[config.mk]
export PLATFORM = asap7
export DESIGN_NAME = uart_cmd_frame
export DESIGN_NICKNAME = d
export VERILOG_FILES = /design/src/rtl/uart_pkg.sv /design/src/rtl/uart_cmd_frame_uart.sv /design/src/rtl/uart_cmd_frame.sv
export SDC_FILE = /design/constraint.sdc
export NUM_CORES = 1
export LEC_CHECK = 0
export ABC_AREA = 1
export BUFFER_PORTS_ARGS = -buffer_cell BUFx2_ASAP7_75t_R
export CORE_MARGIN = 3
export CORE_UTILIZATION = 45
export CORNER = BC
export DETAILED_ROUTE_END_ITERATION = 10
export PLACE_DENSITY_LB_ADDON = 0.25
export SLEW_MARGIN = 0
export SYNTH_ARGS = -nofsm -noshare
export SYNTH_HDL_FRONTEND = slang
export SYNTH_HIERARCHICAL = 1
export SYNTH_MINIMUM_KEEP_SIZE = 0
export SYNTH_SLANG_ARGS = --single-unit
[constraint.sdc]
# times in ps, capacitances in fF
create_clock -name clk -period 240 [get_ports clk]
set_clock_uncertainty 5 [all_clocks]
set_input_delay 36 -clock clk [delete_from_list [all_inputs] [get_ports clk]]
set_output_delay 36 -clock clk [all_outputs]
set_load 2 [all_outputs]
[src/rtl/uart_pkg.sv]
// Shared definitions for the UART command framer: byte width, transceiver
// bit period, and the RX / TX framer state encodings.
// No ports (package only).
package uart_pkg;

   localparam int BYTE_W   = 8;
   // Bit period of the serial link in clk cycles.
   localparam int BAUD_DIV = 16;

   typedef enum logic {
      RX_IDLE    = 1'b0,
      RX_COLLECT = 1'b1
   } rx_state_t;

   typedef enum logic [1:0] {
      TX_IDLE = 2'd0,
      TX_SEND = 2'd1,
      TX_WAIT = 2'd2
   } tx_state_t;

endpackage

[src/rtl/uart_cmd_frame_uart.sv]
// Byte-level UART transceiver, 8N1, DIV clk cycles per bit.
// Ports: RX/TX serial lines; rx_data/rx_rdy (level, cleared by clr_rx_rdy);
// trmt starts sending tx_data, tx_done pulses once the stop bit has been sent.
module uart_cmd_frame_uart
   import uart_pkg::*;
#(
   parameter int DIV = 16
) (
   input  logic              clk,
   input  logic              rst_n,
   input  logic              RX,
   output logic              TX,
   output logic [BYTE_W-1:0] rx_data,
   output logic              rx_rdy,
   input  logic              clr_rx_rdy,
   input  logic              trmt,
   input  logic [BYTE_W-1:0] tx_data,
   output logic              tx_done
);

   localparam int BW = (DIV > 2) ? $clog2(DIV) : 1;
   localparam logic [BW-1:0] BAUD_MAX  = BW'(DIV - 1);
   localparam logic [BW-1:0] BAUD_HALF = BW'(DIV / 2);

   // ---------------- receiver ----------------
   logic [1:0]        rx_sync;
   logic              rx_busy;
   logic [BW-1:0]     rx_baud;
   logic [3:0]        rx_bits;
   logic [BYTE_W-1:0] rx_shift;

   // Sample points: start bit at mid-bit, then 8 data bits and the stop bit.
   // The start sample falls off the end of the 8-bit shifter, so after the
   // ninth sample the shifter holds exactly the data bits, LSB at [0].
   always_ff @(posedge clk) begin
      if (!rst_n) begin
         rx_sync  <= 2'b11;
         rx_busy  <= 1'b0;
         rx_baud  <= '0;
         rx_bits  <= '0;
         rx_shift <= '0;
         rx_data  <= '0;
         rx_rdy   <= 1'b0;
      end else begin
         rx_sync <= {rx_sync[0], RX};
         if (clr_rx_rdy) rx_rdy <= 1'b0;
         if (!rx_busy) begin
            if (!rx_sync[1]) begin
               rx_busy <= 1'b1;
               rx_baud <= BAUD_HALF;
               rx_bits <= '0;
            end
         end else if (rx_baud != '0) begin
            rx_baud <= rx_baud - 1'b1;
         end else begin
            rx_baud  <= BAUD_MAX;
            rx_shift <= {rx_sync[1], rx_shift[BYTE_W-1:1]};
            rx_bits  <= rx_bits + 1'b1;
            if (rx_bits == 4'd9) begin
               rx_busy <= 1'b0;
               rx_data <= rx_shift;
               rx_rdy  <= 1'b1;
            end
         end
      end
   end

   // ---------------- transmitter ----------------
   logic [9:0]    tx_shift;
   logic          tx_busy;
   logic [BW-1:0] tx_baud;
   logic [3:0]    tx_bits;

   always_ff @(posedge clk) begin
      if (!rst_n) begin
         tx_shift <= '1;
         tx_busy  <= 1'b0;
         tx_baud  <= '0;
         tx_bits  <= '0;
         tx_done  <= 1'b0;
      end else begin
         tx_done <= 1'b0;
         if (!tx_busy) begin
            if (trmt) begin
               tx_shift <= {1'b1, tx_data, 1'b0};
               tx_busy  <= 1'b1;
               tx_baud  <= BAUD_MAX;
               tx_bits  <= '0;
            end
         end else if (tx_baud != '0) begin
            tx_baud <= tx_baud - 1'b1;
         end else begin
            tx_baud  <= BAUD_MAX;
            tx_shift <= {1'b1, tx_shift[9:1]};
            tx_bits  <= tx_bits + 1'b1;
            if (tx_bits == 4'd9) begin
               tx_busy <= 1'b0;
               tx_done <= 1'b1;
            end
         end
      end
   end

   assign TX = tx_shift[0];

endmodule

[src/rtl/uart_cmd_frame.sv]
// Command framer over a UART: assembles CMD_BYTES received bytes into cmd,
// and serialises a RESP_BYTES response word MSB byte first.
// Ports: clk/rst, RX/TX serial; cmd/cmd_rdy/clr_cmd_rdy, resp/trmt/tx_busy/tx_done,
// frame_err (inter-byte timeout) and overrun (command dropped) pulses.
module uart_cmd_frame
   import uart_pkg::*;
#(
   parameter int CMD_BYTES  = 2,
   parameter int RESP_BYTES = 1,
   parameter int TIMEOUT    = 1000000
) (
   input  logic                    clk,
   input  logic                    rst,
   input  logic                    RX,
   output logic                    TX,
   output logic [8*CMD_BYTES-1:0]  cmd,
   output logic                    cmd_rdy,
   input  logic                    clr_cmd_rdy,
   input  logic [8*RESP_BYTES-1:0] resp,
   input  logic                    trmt,
   output logic                    tx_busy,
   output logic                    tx_done,
   output logic                    frame_err,
   output logic                    overrun
);

   localparam int CMD_W  = BYTE_W * CMD_BYTES;
   localparam int RESP_W = BYTE_W * RESP_BYTES;
   localparam int BCNT_W = $clog2(CMD_BYTES + 1);
   localparam int TCNT_W = $clog2(TIMEOUT + 1);
   localparam int TIDX_W = $clog2(RESP_BYTES + 1);
   localparam logic [BCNT_W-1:0] LAST_CMD_BYTE  = BCNT_W'(CMD_BYTES - 1);
   localparam logic [TCNT_W-1:0] TO_LAST        = TCNT_W'(TIMEOUT - 1);
   localparam logic [TIDX_W-1:0] LAST_RESP_BYTE = TIDX_W'(RESP_BYTES - 1);

   logic [BYTE_W-1:0] rx_data;
   logic              rx_rdy;
   logic              clr_rx_rdy;
   logic              u_trmt;
   logic [BYTE_W-1:0] u_tx_data;
   logic              u_tx_done;

   uart_cmd_frame_uart #(
      .DIV (BAUD_DIV)
   ) u_uart (
      .clk        (clk),
      .rst_n      (~rst),
      .RX         (RX),
      .TX         (TX),
      .rx_data    (rx_data),
      .rx_rdy     (rx_rdy),
      .clr_rx_rdy (clr_rx_rdy),
      .trmt       (u_trmt),
      .tx_data    (u_tx_data),
      .tx_done    (u_tx_done)
   );

   // ---------------- RX framer ----------------
   rx_state_t         rx_state, rx_state_nxt;
   logic [BCNT_W-1:0] byte_cnt;
   logic [TCNT_W-1:0] to_cnt;
   logic [CMD_W-1:0]  asm_q, asm_nxt;
   logic              last_byte, cmd_done, timeout_hit;

   always_ff @(posedge clk) begin
      if (rst) rx_state <= RX_IDLE;
      else     rx_state <= rx_state_nxt;
   end

   // In IDLE byte_cnt is 0, so last_byte there means a one-byte command.
   always_comb begin
      rx_state_nxt = rx_state;
      case (rx_state)
         RX_IDLE:    if (rx_rdy && !last_byte) rx_state_nxt = RX_COLLECT;
         RX_COLLECT: if ((rx_rdy && last_byte) || timeout_hit) rx_state_nxt = RX_IDLE;
         default:    rx_state_nxt = RX_IDLE;
      endcase
   end

   // A byte landing in the expiry cycle masks the timeout.
   always_comb begin
      clr_rx_rdy  = rx_rdy;
      last_byte   = (byte_cnt == LAST_CMD_BYTE);
      cmd_done    = rx_rdy && last_byte;
      timeout_hit = (rx_state == RX_COLLECT) && !rx_rdy && (to_cnt == TO_LAST);
      asm_nxt     = CMD_W'({asm_q, rx_data});
   end

   always_ff @(posedge clk) begin
      if (rst) begin
         byte_cnt  <= '0;
         to_cnt    <= '0;
         asm_q     <= '0;
         cmd       <= '0;
         cmd_rdy   <= 1'b0;
         frame_err <= 1'b0;
         overrun   <= 1'b0;
      end else begin
         frame_err <= timeout_hit;
         overrun   <= cmd_done && cmd_rdy && !clr_cmd_rdy;
         if (rx_rdy) begin
            asm_q    <= asm_nxt;
            to_cnt   <= '0;
            byte_cnt <= last_byte ? '0 : byte_cnt + 1'b1;
         end else if (timeout_hit) begin
            byte_cnt <= '0;
            to_cnt   <= '0;
         end else if (rx_state == RX_COLLECT) begin
            to_cnt <= to_cnt + 1'b1;
         end
         if (clr_cmd_rdy) cmd_rdy <= 1'b0;
         // A coincident acknowledge frees the slot, so the new command lands.
         if (cmd_done && !(cmd_rdy && !clr_cmd_rdy)) begin
            cmd     <= asm_nxt;
            cmd_rdy <= 1'b1;
         end
      end
   end

   // ---------------- TX sequencer ----------------
   tx_state_t         tx_state, tx_state_nxt;
   logic [RESP_W-1:0] resp_q;
   logic [TIDX_W-1:0] tx_idx;
   logic              last_resp;

   always_ff @(posedge clk) begin
      if (rst) tx_state <= TX_IDLE;
      else     tx_state <= tx_state_nxt;
   end

   always_comb begin
      tx_state_nxt = tx_state;
      case (tx_state)
         TX_IDLE: if (trmt) tx_state_nxt = TX_SEND;
         TX_SEND: tx_state_nxt = TX_WAIT;
         TX_WAIT: if (u_tx_done) tx_state_nxt = last_resp ? TX_IDLE : TX_SEND;
         default: tx_state_nxt = TX_IDLE;
      endcase
   end

   always_comb begin
      u_trmt    = (tx_state == TX_SEND);
      u_tx_data = resp_q[RESP_W-1 -: BYTE_W];
      tx_busy   = (tx_state != TX_IDLE);
      last_resp = (tx_idx == LAST_RESP_BYTE);
   end

   // resp is captured once; the captured copy is shifted so the byte on
   // the wire is always the top byte.
   always_ff @(posedge clk) begin
      if (rst) begin
         resp_q  <= '0;
         tx_idx  <= '0;
         tx_done <= 1'b0;
      end else begin
         tx_done <= (tx_state == TX_WAIT) && u_tx_done && last_resp;
         if (tx_state == TX_IDLE && trmt) begin
            resp_q <= resp;
            tx_idx <= '0;
         end else if (tx_state == TX_WAIT && u_tx_done && !last_resp) begin
            resp_q <= resp_q << BYTE_W;
            tx_idx <= tx_idx + 1'b1;
         end
      end
   end

endmodule

=== Word level (Yosys, flattened, before mapping) ===
Cells that the tools add are included.
Widths: inputs -> output; s select.

* Bits in registers: 110
* Output and inout port bits: 22

* Multiplexer cells: 39
* Equal/unequal tests: 11
* Add/sub/neg operators: 7
* Reductions and logical operators: 34
* Bitwise logic cells: 5

{| class="wikitable"
|+ Operators by type and width
! operator !! count
|-
| $mux 4 || 12
|-
| $mux 10 || 3
|-
| $add 20x1->20 const B || 1
|-
| $eq 20x20->1 const B || 1
|-
| $mux 8 || 2
|-
| $mux 1 || 15
|-
| $logic_and 1x1->1 || 12
|-
| $mux 2 || 5
|-
| $reduce_bool 2->1 || 5
|-
| $reduce_or 3->1 || 3
|-
| $add 4x1->4 const B || 2
|-
| $eq 4x4->1 const B || 2
|-
| $ne 2x2->1 const B || 4
|-
| $reduce_and 2->1 || 4
|-
| $reduce_bool 4->1 || 2
|-
| $sub 4x1->4 const B || 2
|-
| $pmux 2 s3 || 1
|-
| $not 1->1 || 5
|-
| $eq 2x1->1 const B || 2
|-
| $logic_not 1->1 || 4
|-
| $reduce_and 3->1 || 1
|-
| $add 2x1->2 const B || 1
|-
| $eq 2x2->1 const B || 1
|-
| $logic_not 2->1 || 1
|-
| 5 further kinds || 5
|}

=== Longest topological paths before layout ===
Gate-level depths: netlist (run 1).

* Depth after elaboration: 6
* Depth in mapped cells: 8
* Mapped depth without buffers: 7

=== Cells and area by module ===
The synthesis (run 1) kept the hierarchy.

{| class="wikitable"
|+ Modules (own cells, without submodules)
! module !! cells an instance !! instances !! seq. area each (um^2) !! area an instance (um^2)
|-
| uart_cmd_frame || 310 || 1 || 18.079 || 41.932
|-
| uart_cmd_frame_uart || 276 || 1 || 13.705 || 35.736
|}

=== Worst setup path after synthesis (run 1) ===
No wires, ideal clock.

* Path kind: register -> register
* Start point: register to_cnt[0]
* End point: register to_cnt[8]
* Library setup time: 15.3 ps
* Path buffers: 1
* Slack: 59.1 ps
* Data required time: 219.7 ps
* Cell stages (with the launch flop): 8
* Arrival time: 160.6 ps
* Cell sequence: DFFHQNx1 > NOR2x2 > NAND3x2 > INVx2 > NAND3x2 > OAI21x1 > BUFx6f > NOR2x2

* Cells in the longest elaborated chain, start to end: 3

{| class="wikitable"
|+ Ends and longest elaborated chain
! what !! line !! source
|-
| start, declared || uart_cmd_frame.sv:61 || <nowiki>logic [TCNT_W-1:0] to_cnt;</nowiki>
|-
| start signal, assigned || uart_cmd_frame.sv:109 || <nowiki>to_cnt <= to_cnt + 1'b1;</nowiki>
|-
| parallel branches: the longest is 3 deep, another holds $add 20x1->20 || - ||
|}

Several ways; the timed one is not identified.
A chain may end at the register's enable or synchronous reset.

=== Worst setup path after layout (run 1) ===
* Start point: register u_uart.tx_busy
* End point: register u_uart.tx_shift[3]

* Cells in the longest elaborated chain, start to end: 2

{| class="wikitable"
|+ Ends and longest elaborated chain
! what !! line !! source
|-
| start, declared || uart_cmd_frame_uart.sv:70 || <nowiki>logic tx_busy;</nowiki>
|-
| start signal, assigned || uart_cmd_frame_uart.sv:77 || <nowiki>tx_busy <= 1'b0;</nowiki>
|-
| start signal, assigned || uart_cmd_frame_uart.sv:86 || <nowiki>tx_busy <= 1'b1;</nowiki>
|-
| start signal, assigned || uart_cmd_frame_uart.sv:97 || <nowiki>tx_busy <= 1'b0;</nowiki>
|-
| $ne 2x2->1 (no source line) / $reduce_bool 2->1 (equally long branches) || - ||
|-
| $reduce_and 2->1 (no source line) || - ||
|-
| end signal, assigned || uart_cmd_frame_uart.sv:85 || <nowiki>tx_shift <= {1'b1, tx_data, 1'b0};</nowiki>
|-
| end signal, assigned || uart_cmd_frame_uart.sv:94 || <nowiki>tx_shift <= {1'b1, tx_shift[9:1]};</nowiki>
|-
| end, declared || uart_cmd_frame_uart.sv:69 || <nowiki>logic [9:0] tx_shift;</nowiki>
|}

Several ways; a longest one is shown, not always the timed one.

==> results.txt, run 1 <==
Status - complete, no violations
CTS H-tree lvls - 3
Warning count from the yosys run - 33
Cell count after synthesis - 586
Critical path cell sequence - INVx4, NAND2x1, NOR2x1, AOI21x1, NAND2x1, NAND2x2
Die area - 366 um2
Vias per cell - 6.10
Number of global-route vias before repair - 4148
XOR/XNOR Fraction of Synth Area - 0.0252
Crit path top cell by count - NAND2x1
Most instantiated library cell after synthesis - DFFHQNx1
Post-Place Setup Slack - 35.3 ps
Input/output buffers - 34
Core area - 166 um2
CTS tree - done
Crit-path max FO - 12
Period utilization - 0.849
Final worst path period need - 204 ps
Row count - 47
Worst min path class - in2reg
Global route overflow - 0
Final WL - 1.14 mm
Die width - 19.1 um
Synth Flop Type - DFFHQNx1
Post-DR wirelength/cell - 1.57 um
Setup violations, final - 0
Remaining antenna violation count - 0
Mean post-synth cell area - 0.133 um2
Worst path bufs/invs - 1
Clk Latency, worst-skew pair - 50 ps
M4 GRT Util - 0.0133
Io pins - 35
Synth area leader - DFFHQNx1
Worst EP arrival - 240 ps
Synth top area share - 0.409
First-pass GRT wire length - 1.90 mm
Netlist cell types - 32
R2r setup slk - 36 ps
Synth Register Bits - 109
CP required - 277 ps
N_diodes - 0
Hold Crit Depth - 3
Startpoint types - register
Main combinational cell family by area after synthesis - simple AND/OR/NAND/NOR gates
Largest cells by area after synthesis - DFFHQNx1, AOI21x1, NAND2x1
CP top delay family - flip-flops
Root buf cell - BUFx4
Synth Cell Area - 77.7 um2
Worst IR Drop VDD - 0.00519 V
Final setup TNS - 0 ps
Share of synthesized registers carrying an async set or reset - 0
Worst r2r src - u_uart/tx_busy
Crit Path Class - reg2reg
RR Endpoint - u_uart/tx_shift[3]
Largest stage delay on the critical path - 65 ps
Layout cell share with drive strength beyond 1 - 0.256
All-layer global routing usage - 0.0388
Final worst slack - 36.2 ps
P_leak - 50.7 nW
Initial Util - 0.468
Post-synthesis compound-gate area fraction - 0.203
Final hold vios - 0
Total number of vias - 4434
Slew Limit Fails - 0
Pin count of the biggest net entering global routing - 46
Net count after synthesis - 599
Hold wc startpoint - resp[4]
Drt drc - 0
Setup Fix Bufs, Post-CTS - 0
RSZ-0062 raised after global routing - no
Post-route core utilization - 0.510
Adder-Cell Fraction of Synth Area - 0
Final nets - 641
Routing usage on M2 - 0.0937
Reg clk slew, reported paths - 23 ps
Grt M3 use - 0.0700
Worst Hold End - resp_q[4]
Path depth of the worst reg2reg path - 6
Slew headroom - 0.695
CTS Buf Count - 9
Crit. Startpoint - u_uart/tx_busy
Layout area overhead - 8.94%
Simple-gate share of the synthesized area - 0.268
Pre-Repair DR Iteration Count - 6
Register area share after synthesis - 0.409
Die height - 19.1 um
PwrDens - 15600 nW/um2
CTS max path bufs - 2
GP Congestion - 0.531
Slew of the pin with the lowest slew margin - 97.8 ps
Max Freq - 4910 MHz
CP Capture Type - register
Hold Worst Slack - 2.77 ps
Gr busiest metal - M2
Slowest stage cell on the critical path - DFFHQNx1
DRT iter0 DRCs - 92
Sink Count - 109
Post-synth top cells - DFFHQNx1, INVx1, NAND2x1
Post-DP HPWL - 862 um
Max-cap violation count - 0
## stage by stage
stage | cells | instance area (um2) | power [W]
floorplan | 586 | 77.7 | 0.000898
global placement | 697 | 81.3 | 0.000908
detailed placement | 697 | 81.3 | 0.000909
CTS | 723 | 84.3 | 0.00133
global route | 727 | 84.6 | 0.00136
finish | 727 | 84.6 | 0.00132
## layout make-up
type | instances | area, um2
repair buffers | 56 | 4.37
fillers | 851 | 81.2
clock inverters | 3 | 0.467
multi-input cells | 343 | 38.5
inverters | 109 | 4.94
flip-flops and latches | 109 | 31.8
clock buffers | 13 | 1.78
well taps | 94 | 2.74
## worst min-delay path: stages
cell	delay (ps)
BUFx2	10
BUFx2	12
AO32x1	13
## registers in the layout, summed over array words and instances, names as in the netlist, 8 cells and up
signal / cells
asm_q: 8
cmd: 16
resp_q: 8
to_cnt: 20
u_uart/rx_data: 8
u_uart/rx_shift: 8
u_uart/tx_shift: 9
## logic make-up after synthesis
logic type | Yosys count
compound gates | 138
flops | 109
simple gates | 193
xor+xnor | 12
buf+inv | 134
## placed cells by master, fill, tap and decap left out, types with 7 or more instances in the layout
master	n
DFFHQNx1	109
INVx1	101
NAND2x1	60
AOI21x1	55
NOR2x1	52
BUFx2	49
AO21x1	22
OAI21x1	21
OA211x2	17
AND3x1	13
AND2x2	12
NOR2x2	11
NAND3x1	10
NAND2x2	10
XOR2x2	10
BUFx4	9
OA21x2	8
AO32x1	8
AOI211x1	7
## power by group
part | total (W) | internal, W | leakage (nW) | switching (W)
sequential | 0.000732 | 0.000712 | 17.6 | 0.0000191
combinational | 0.000154 | 0.0000567 | 31.4 | 0.0000970
clock | 0.000431 | 0.000198 | 1.69 | 0.000233
total | 0.00132 | 0.000967 | 50.7 | 0.000349
## how the worst max path moves through the flow
stage | to | slack (ps) | cells after the start
3_3_place_gp | u_uart/tx_shift[4] | 39 | 6
2_1_floorplan | to_cnt[8] | 59 | 7
3_5_place_dp | u_uart/tx_shift[3] | 35 | 6
4_1_cts | u_uart/tx_shift[3] | 35 | 6
5_1_grt | u_uart/tx_shift[3] | 27 | 6
6_report | u_uart/tx_shift[3] | 36 | 6
## what timing repair did
item / CTS / global route
resized for setup: 0 / 0
hold buffers: 10 / 4
endpoints found under the hold margin: 10 / 4
## per-layer routing
| metal | wire length (um) | up-vias |
|---|---|---|
| M1 | - | 1926 |
| M5 | 39 | 0 |
| M7 | 0 | - |
| M2 | 536 | 2349 |
| M3 | 500 | 118 |
| M6 | 0 | 0 |
| M4 | 62 | 41 |
Power figures use the tool's default switching activity.
==> inputs of run 2 (changes only) <==
- clock period: 240 -> 209 ps (I/O delays scaled with it)
==> results.txt, run 2 (synthesis results as in run 1) <==
Status - complete, no violations
R2r setup slk - 20 ps
Pre-Repair DR Iteration Count - 4
GP Congestion - 0.533
Path depth of the worst reg2reg path - 7
Vias per cell - 6.04
DRT iter0 DRCs - 71
P_leak - 51.7 nW
Layout cell share with drive strength beyond 1 - 0.271
Slew Limit Fails - 0
Global route overflow - 0
Number of global-route vias before repair - 4253
Post-DR wirelength/cell - 1.57 um
RR Endpoint - to_cnt[16]
Layout fillers - 872
Die width - 19.1 um
Post-route core utilization - 0.516
Drt drc - 0
Total number of vias - 4466
Slew headroom - 0.739
CTS tree - done
Worst Hold End - tx_state[0]
Post-DP HPWL - 871 um
Layout area overhead - 10.1%
Setup violations, final - 0
Pin count of the biggest net entering global routing - 46
Hold Crit Depth - 3
CTS H-tree lvls - 3
Crit-path max FO - 12
Hold Worst Slack - 5.69 ps
Crit. Startpoint - to_cnt[0]
All-layer global routing usage - 0.0402
Die height - 19.1 um
Root buf cell - BUFx4
Worst EP arrival - 224 ps
Sink Count - 109
# resized after CTS - 0
Largest regs - to_cnt (20), cmd (16), u_uart/tx_shift (9)
Placed Cells - 705
N_diodes - 0
First-pass GRT wire length - 1.97 mm
Die area - 366 um2
Hold wc startpoint - rst
Period utilization - 0.903
RSZ-0062 raised after global routing - no
Remaining antenna violation count - 0
Worst r2r src - to_cnt[0]
CP required - 245 ps
Initial Util - 0.468
Final WL - 1.16 mm
Io pins - 35
Final setup TNS - 0 ps
CTS Buf Count - 9
Non-filler cells, final - 740
Core area - 166 um2
Final nets - 654
CTS Hold Bufs - 19
Max FFs per register - 20
Top reg by flops - to_cnt
Final hold vios - 0
Crit Path Class - reg2reg
Max Freq - 5300 MHz
Max-cap violation count - 0
Input/output buffers - 34
Setup Fix Bufs, Post-CTS - 0
CP Capture Type - register
Startpoint types - register
Most common cell after layout, fill and taps aside - DFFHQNx1
Row count - 47
CTS max path bufs - 2
Most frequent cells in the layout - DFFHQNx1, INVx1, NAND2x1
Reg clk slew, reported paths - 23 ps
Slew of the pin with the lowest slew margin - 83.5 ps
Worst min path class - in2reg
Total power - 0.00151 W
Clk Latency, worst-skew pair - 50 ps
PwrDens - 17700 nW/um2
Worst IR Drop VDD - 0.00468 V
Final worst path period need - 189 ps
[run 2: per-layer routing]
metal,routed length (um),global-route usage
M4,62,0.0128
M3,522,0.0729
M6,0,0
M5,48,0.0169
M7,0,0
M2,526,0.0936
[run 2: stage by stage]
step | instance area, um2 | worst slack, ps
finish | 85.5 | 20.3
global placement | 82.1 | 22.9
floorplan | 77.7 | 28.1
detailed placement | 82.1 | 20.9
CTS | 85.5 | 21.8
global route | 85.5 | 14.5
[run 2: layout make-up]
type                    instances  area, um2  share of cell area
inverters                     109       4.94              0.0578
repair buffers                 69       5.50              0.0643
clock inverters                 4      0.437             0.00512
well taps                      94       2.74              0.0321
flip-flops and latches        109       31.8               0.372
clock buffers                  12       1.59              0.0186
multi-input cells             343       38.5               0.450
[run 2: worst max-delay path by stage]
| stage | endpoint | slack [ps] | depth (start not counted) |
|---|---|---|---|
| after floorplan | to_cnt[8] | 28 | 7 |
| final | to_cnt[16] | 20 | 7 |
| after detailed placement | to_cnt[15] | 21 | 7 |
| after global routing | to_cnt[17] | 15 | 7 |
| after global placement | to_cnt[15] | 23 | 7 |
| after CTS | to_cnt[15] | 22 | 7 |
[run 2: critical path: stages, from the launching register on]
cell	delay [ps]
DFFHQNx1	55
NOR2x2	22
NAND3x2	18
INVx2	10
NAND3x2	17
OAI21x1	13
BUFx6f	23
NOR3x2	10
[run 2: power breakdown]
group	internal (W)	switching [W]
Clock	0.000208	0.000283
Combinational	0.0000703	0.000113
Sequential	0.000818	0.0000218
